`src/rtl/muldiv_if.sv`:
```
// EX-stage handshake between the pipeline and the multiply/divide scheduler.
// The pipeline side drives the operation and operands; the scheduler returns stall, done and {HI,LO}.
interface muldiv_if #(
  parameter int DATA_W = 32
);
  logic                  op_valid;
  logic [5:0]            alu_control;
  logic [DATA_W-1:0]     src_a;
  logic [DATA_W-1:0]     src_b;
  logic [2*DATA_W-1:0]   hilo;
  logic                  flush;
  logic                  pipe_stall;
  logic                  stall;
  logic                  done;
  logic [2*DATA_W-1:0]   result;
  logic                  hilo_we;

  modport master (
    output op_valid, alu_control, src_a, src_b, hilo, flush, pipe_stall,
    input  stall, done, result, hilo_we
  );

  modport slave (
    input  op_valid, alu_control, src_a, src_b, hilo, flush, pipe_stall,
    output stall, done, result, hilo_we
  );
endinterface

```
`src/rtl/muldiv_scheduler.sv`:
```
// Sequencer for the shared EX-stage resource: 2-cycle multiply / MADD / MSUB and a
// 32-iteration radix-2 restoring divider. It stalls IF-EX while busy and commits {HI,LO} once.
module muldiv_scheduler #(
  parameter int DATA_W = 32
) (
  input  logic     clk,
  input  logic     resetn,
  muldiv_if.slave  bus
);
  localparam logic [5:0] ALU_SIGNED_MULT   = 6'h18;
  localparam logic [5:0] ALU_UNSIGNED_MULT = 6'h19;
  localparam logic [5:0] ALU_SIGNED_DIV    = 6'h1A;
  localparam logic [5:0] ALU_UNSIGNED_DIV  = 6'h1B;
  localparam logic [5:0] ALU_MADD_MULT     = 6'h1C;
  localparam logic [5:0] ALU_MADDU_MULT    = 6'h1D;
  localparam logic [5:0] ALU_MSUB_MULT     = 6'h1E;
  localparam logic [5:0] ALU_MSUBU_MULT    = 6'h1F;
  localparam int         PW                = 2 * DATA_W;

  typedef enum logic [1:0] {S_IDLE, S_MUL, S_DIV, S_DONE} state_t;
  typedef enum logic [1:0] {K_MUL, K_MADD, K_MSUB} kind_t;

  state_t              state_reg;
  kind_t               kind_reg;
  logic                signed_reg;
  logic                neg_q_reg;
  logic                neg_r_reg;
  logic [DATA_W-1:0]   a_reg;
  logic [DATA_W-1:0]   b_reg;
  logic [PW-1:0]       hilo_reg;
  logic [PW-1:0]       result_reg;
  logic [DATA_W:0]     rem_reg;
  logic [5:0]          count_reg;

  logic                handled;
  logic                is_div;
  logic                op_signed;
  kind_t               kind;
  logic                start;
  logic [DATA_W-1:0]   mag_a;
  logic [DATA_W-1:0]   mag_b;

  always_comb begin
    handled   = 1'b1;
    is_div    = 1'b0;
    op_signed = 1'b0;
    kind      = K_MUL;
    case (bus.alu_control)
      ALU_SIGNED_MULT:   op_signed = 1'b1;
      ALU_UNSIGNED_MULT: op_signed = 1'b0;
      ALU_MADD_MULT:     begin op_signed = 1'b1; kind = K_MADD; end
      ALU_MADDU_MULT:    kind = K_MADD;
      ALU_MSUB_MULT:     begin op_signed = 1'b1; kind = K_MSUB; end
      ALU_MSUBU_MULT:    kind = K_MSUB;
      ALU_SIGNED_DIV:    begin op_signed = 1'b1; is_div = 1'b1; end
      ALU_UNSIGNED_DIV:  is_div = 1'b1;
      default:           handled = 1'b0;
    endcase
  end

  // Reset is folded in so that no stall request escapes while the block is held in reset.
  assign start = resetn & bus.op_valid & handled & (state_reg == S_IDLE) & ~bus.flush;
  assign mag_a = (op_signed & bus.src_a[DATA_W-1]) ? -bus.src_a : bus.src_a;
  assign mag_b = (op_signed & bus.src_b[DATA_W-1]) ? -bus.src_b : bus.src_b;

  // Multiply path: 33-bit extended operands, product taken modulo 2^64.
  logic signed [DATA_W:0] ext_a;
  logic signed [DATA_W:0] ext_b;
  logic [PW-1:0]          product;
  logic [PW-1:0]          mac_result;

  assign ext_a   = {signed_reg & a_reg[DATA_W-1], a_reg};
  assign ext_b   = {signed_reg & b_reg[DATA_W-1], b_reg};
  assign product = PW'(ext_a) * PW'(ext_b);

  always_comb begin
    case (kind_reg)
      K_MADD:  mac_result = hilo_reg + product;
      K_MSUB:  mac_result = hilo_reg - product;
      default: mac_result = product;
    endcase
  end

  // Divide step: a_reg shifts the dividend out MSB-first and the quotient in LSB-first.
  logic [DATA_W+1:0]   diff;
  logic [DATA_W:0]     rem_next;
  logic [DATA_W-1:0]   quo_next;
  logic [DATA_W-1:0]   quo_fix;
  logic [DATA_W-1:0]   rem_fix;

  assign diff     = {rem_reg, a_reg[DATA_W-1]} - {2'b00, b_reg};
  assign rem_next = diff[DATA_W+1] ? {rem_reg[DATA_W-1:0], a_reg[DATA_W-1]} : diff[DATA_W:0];
  assign quo_next = {a_reg[DATA_W-2:0], ~diff[DATA_W+1]};
  assign quo_fix  = neg_q_reg ? -quo_next : quo_next;
  assign rem_fix  = neg_r_reg ? -rem_next[DATA_W-1:0] : rem_next[DATA_W-1:0];

  always_ff @(posedge clk or negedge resetn) begin
    if (!resetn) begin
      state_reg  <= S_IDLE;
      kind_reg   <= K_MUL;
      signed_reg <= 1'b0;
      neg_q_reg  <= 1'b0;
      neg_r_reg  <= 1'b0;
      a_reg      <= '0;
      b_reg      <= '0;
      hilo_reg   <= '0;
      result_reg <= '0;
      rem_reg    <= '0;
      count_reg  <= '0;
    end else if (bus.flush) begin
      state_reg  <= S_IDLE;
      result_reg <= '0;
      count_reg  <= '0;
    end else begin
      case (state_reg)
        S_IDLE: begin
          if (start) begin
            kind_reg   <= kind;
            signed_reg <= op_signed;
            neg_q_reg  <= op_signed & (bus.src_a[DATA_W-1] ^ bus.src_b[DATA_W-1]);
            neg_r_reg  <= op_signed & bus.src_a[DATA_W-1];
            a_reg      <= is_div ? mag_a : bus.src_a;
            b_reg      <= is_div ? mag_b : bus.src_b;
            hilo_reg   <= bus.hilo;
            rem_reg    <= '0;
            count_reg  <= '0;
            if (!is_div) begin
              state_reg <= S_MUL;
            end else if (bus.src_b == '0) begin
              result_reg <= {bus.src_a, {DATA_W{1'b1}}};
              state_reg  <= S_DONE;
            end else begin
              state_reg <= S_DIV;
            end
          end
        end
        S_MUL: begin
          result_reg <= mac_result;
          state_reg  <= S_DONE;
        end
        S_DIV: begin
          a_reg     <= quo_next;
          rem_reg   <= rem_next;
          count_reg <= count_reg + 6'd1;
          if (count_reg == 6'd31) begin
            result_reg <= {rem_fix, quo_fix};
            state_reg  <= S_DONE;
          end
        end
        S_DONE: begin
          if (!bus.pipe_stall) begin
            result_reg <= '0;
            state_reg  <= S_IDLE;
          end
        end
        default: state_reg <= S_IDLE;
      endcase
    end
  end

  assign bus.stall   = ~bus.flush & (start | (state_reg == S_MUL) | (state_reg == S_DIV));
  assign bus.done    = (state_reg == S_DONE);
  assign bus.result  = result_reg;
  assign bus.hilo_we = (state_reg == S_DONE) & ~bus.pipe_stall & ~bus.flush;
endmodule

```
`src/flat_wrapper.sv`:
```
// flat-port wrapper written by rule: the top's interface ports become plain ports
module muldiv_scheduler_flat 
#(
  parameter int DATA_W = 32
)
  (clk, resetn, bus_op_valid, bus_alu_control, bus_src_a, bus_src_b, bus_hilo, bus_flush, bus_pipe_stall, bus_stall, bus_done, bus_result, bus_hilo_we);
  muldiv_if #(.DATA_W(DATA_W)) bus_i ();
  input  logic clk;
  input  logic resetn;
  input wire logic [$bits(bus_i.op_valid)-1:0] bus_op_valid;
  input wire logic [$bits(bus_i.alu_control)-1:0] bus_alu_control;
  input wire logic [$bits(bus_i.src_a)-1:0] bus_src_a;
  input wire logic [$bits(bus_i.src_b)-1:0] bus_src_b;
  input wire logic [$bits(bus_i.hilo)-1:0] bus_hilo;
  input wire logic [$bits(bus_i.flush)-1:0] bus_flush;
  input wire logic [$bits(bus_i.pipe_stall)-1:0] bus_pipe_stall;
  output wire logic [$bits(bus_i.stall)-1:0] bus_stall;
  output wire logic [$bits(bus_i.done)-1:0] bus_done;
  output wire logic [$bits(bus_i.result)-1:0] bus_result;
  output wire logic [$bits(bus_i.hilo_we)-1:0] bus_hilo_we;
  assign bus_i.op_valid = bus_op_valid;
  assign bus_i.alu_control = bus_alu_control;
  assign bus_i.src_a = bus_src_a;
  assign bus_i.src_b = bus_src_b;
  assign bus_i.hilo = bus_hilo;
  assign bus_i.flush = bus_flush;
  assign bus_i.pipe_stall = bus_pipe_stall;
  assign bus_stall = bus_i.stall;
  assign bus_done = bus_i.done;
  assign bus_result = bus_i.result;
  assign bus_hilo_we = bus_i.hilo_we;
  muldiv_scheduler #(.DATA_W(DATA_W)) u_core (.clk(clk), .resetn(resetn), .bus(bus_i));
endmodule
```
`config.mk`:
```
export PLATFORM = asap7
export DESIGN_NAME = muldiv_scheduler_flat
export DESIGN_NICKNAME = d
export VERILOG_FILES = /design/src/rtl/muldiv_if.sv /design/src/rtl/muldiv_scheduler.sv /design/src/flat_wrapper.sv
export SDC_FILE = /design/constraint.sdc
export NUM_CORES = 2
export LEC_CHECK = 0
export ABC_AREA = 1
export BUFFER_PORTS_ARGS = -buffer_cell BUFx2_ASAP7_75t_R
export CORE_UTILIZATION = 50
export CORNER = BC
export DETAILED_ROUTE_END_ITERATION = 10
export MAX_ROUTING_LAYER = M5
export PLACE_DENSITY = 0.78
export SLEW_MARGIN = 20
export SYNTH_ARGS = -nofsm -noshare
export SYNTH_HDL_FRONTEND = slang
export SYNTH_SLANG_ARGS = --single-unit
```
`constraint.sdc`:
```
# times in ps, capacitances in fF
create_clock -name clk -period 1085 [get_ports clk]
set_clock_uncertainty 5 [all_clocks]
set_input_delay 108.5 -clock clk [delete_from_list [all_inputs] [get_ports clk]]
set_output_delay 108.5 -clock clk [all_outputs]
set_load 1 [all_outputs]
```
==> run summary <==
die area: 2050 um2
fin crit period: 1069 ps
Seq/Total Area, Yosys: 9.66%
Core Util, Final: 53.2%
synthesized flop and latch total: 238
Buffers on Ports: 205
# IOs: 206
commonest cells after routing, fill and taps aside: INVx1, NOR2x1, FAx1, AO21x1, XOR2x2
Layout Nets: 10400
Post-DP HPWL: 22200 um
core area: 1850 um2
grt total ovfl: 0
Final Cycle Share: 98.5%
Post-Layout Cell Count: 9663
RD Place Congestion: 0.784
DR vias/cell: 7.57
# DRC: 0
Critical Path RT: 1132 ps
Post-Place Worst Slack: -2.79 ps
PnR worst setup slack: 15.9 ps
share of cells above drive strength 1: 20.0%
Yosys warnings: 1
Sink Count: 238
DRT antenna net count: 0
Main synth FF type: DFFASRHQNx1
CTS H-tree lvls: 1
Ant. Diodes: 0
Fmax: 0.935 GHz
Slew headroom: 11.8%
Post-synth ARST share: 100%
first-pass GRT wire length: 39200 um
Reg-to-Reg Start: u_core.b_reg[6]
max-cap viol count: 0
Starting Density: 50.4%
clock latency on the worst-skew pair: 69 ps
clock buffer depth: 3
CP Class: reg2reg
most common cell after layout, fill and taps aside: INVx1
Mapped Area: 934 um2
Layout area overhead: 5.67%
cells after synthesis: 8851
Worst setup SP type: flop
Die Wd: 45.2 um
hold wc startpoint: u_core.bus.result[7]
Final Hold Fails: 0
WL per Instance: 2.73 um
routed wire length: 26300 um
Synth cell types: 45
CTS Root Cell: BUFx16f
vias in the first global route: 66900
DRT iter0 DRCs: 1921
Slew @ Worst Pin: 282 ps
crit path from: u_core.b_reg[6]
Tightest Hold Check Type: reg2reg
total CTS buffers: 16
Max Transition Viols Final: 0
largest net degree at the start of global routing: 93
drt pass-1 iters: 7
critical path arrival: 1116 ps
worst-path fanout max: 24
CTS tree: built
critical path's slowest cell: FAx1
final setup fails: 0
Cell Count Post-Placement: 9510
FP Rows: 159
Die Height: 45.2 um
GR Util All Layers: 19.9%
CP peak stage delay: 62 ps
Worst setup EP type: flop
status: completed
Reg clk slew, reported paths: 16 ps
CTS Hold Bufs: 0
DR vias: 73100
syn avg cell area: 0.106 um2
[cell families (layout without fill, tap and decap cells)]
logic type,Yosys count,in the layout,synth area share [%]
XOR/XNOR,591,591,10.1
flip-flops,238,238,9.66
buffers and inverters,2920,3097,15.0
adder cells (fa/ha/maj),1066,1066,23.1
other,1,238,0.00468
AND/OR/NAND/NOR,2589,2589,25.5
AO/OA/AOI/OAI,1446,1446,16.6
[critical path: cells and delay by family, from the launching register on]
kind	cells	cell delay, ps
adders and majority gates	8	307
and+or+nand+nor	16	244
buffers and inverters	12	192
AOI/OAI and AO/OA	8	115
xor gates and xnor gates	3	97
DFF	1	52
[synthesized netlist by cell type, types with 24 or more instances]
cell type	n	area, um2
NOR2x1	1488	130
FAx1	1044	213
NAND2x1	402	35.2
AO21x1	500	43.7
XNOR2x2	94	15.1
AND3x1	147	12.9
DFFASRHQNx1	238	90.2
NOR3x1	31	4.97
AND4x1	24	2.45
INVx1	2498	109
AND2x2	345	30.2
OAI22x1	27	3.94
OA211x2	44	5.13
AO32x1	57	6.65
BUFx2	394	28.7
XOR2x2	495	79.4
NAND3x1	49	7.86
AO22x1	44	5.77
AOI21x1	276	32.2
OAI21x1	298	34.8
OA21x2	152	15.5
[routing by layer]
layer,share of wire (%),routed length (um),vias up,track usage (%)
M1,-,-,24200,-
M2,27,7040,40600,34.5
M3,50,13200,7626,32.2
M4,20,5290,625,5.12
M5,3.1,816,0,2.58
M6,0,0,0,-
M7,0,0,-,-
[area by class of cell]
cell class	count	area, um2
clock buffer	20	7.26
clock inverter	8	1.92
fill	8997	867
inverter	2518	111
multi-input combinational	5692	705
sequential	238	90.2
tap	398	11.6
tie	238	10.4
timing repair buffer	551	50.1
[worst paths after layout]
path,endpoint,slack [ps],cells after the start
worst min-delay path,u_core.bus.result[7],34,1
max in group asynchronous,u_core.hilo_reg[13],767,3
min in group asynchronous,u_core.kind_reg[1],64,1
worst max register to register,u_core.bus.result[54],16,47
worst min register to register,u_core.bus.result[7],34,1
worst max-delay path,u_core.bus.result[54],16,47
[timing repair]
action                     in CTS  in global routing
setup buffers                   7                118
pin swaps                       1                 43
setup endpoints to repair       2                 20
resized for setup               0                 33
[per-stage QoR]
stage	area, um2	TNS [ps]	hold WS, ps
floorplan	945	0	31.9
global placement	965	0	33.2
detailed placement	965	-3.76	34.2
CTS	975	0	34.4
global route	987	-100	35.4
finish	987	0	34.0
Power is left out: the tool's default activity adds up to more than one toggle a clock period on the data nets, which glitch-free logic cannot reach.
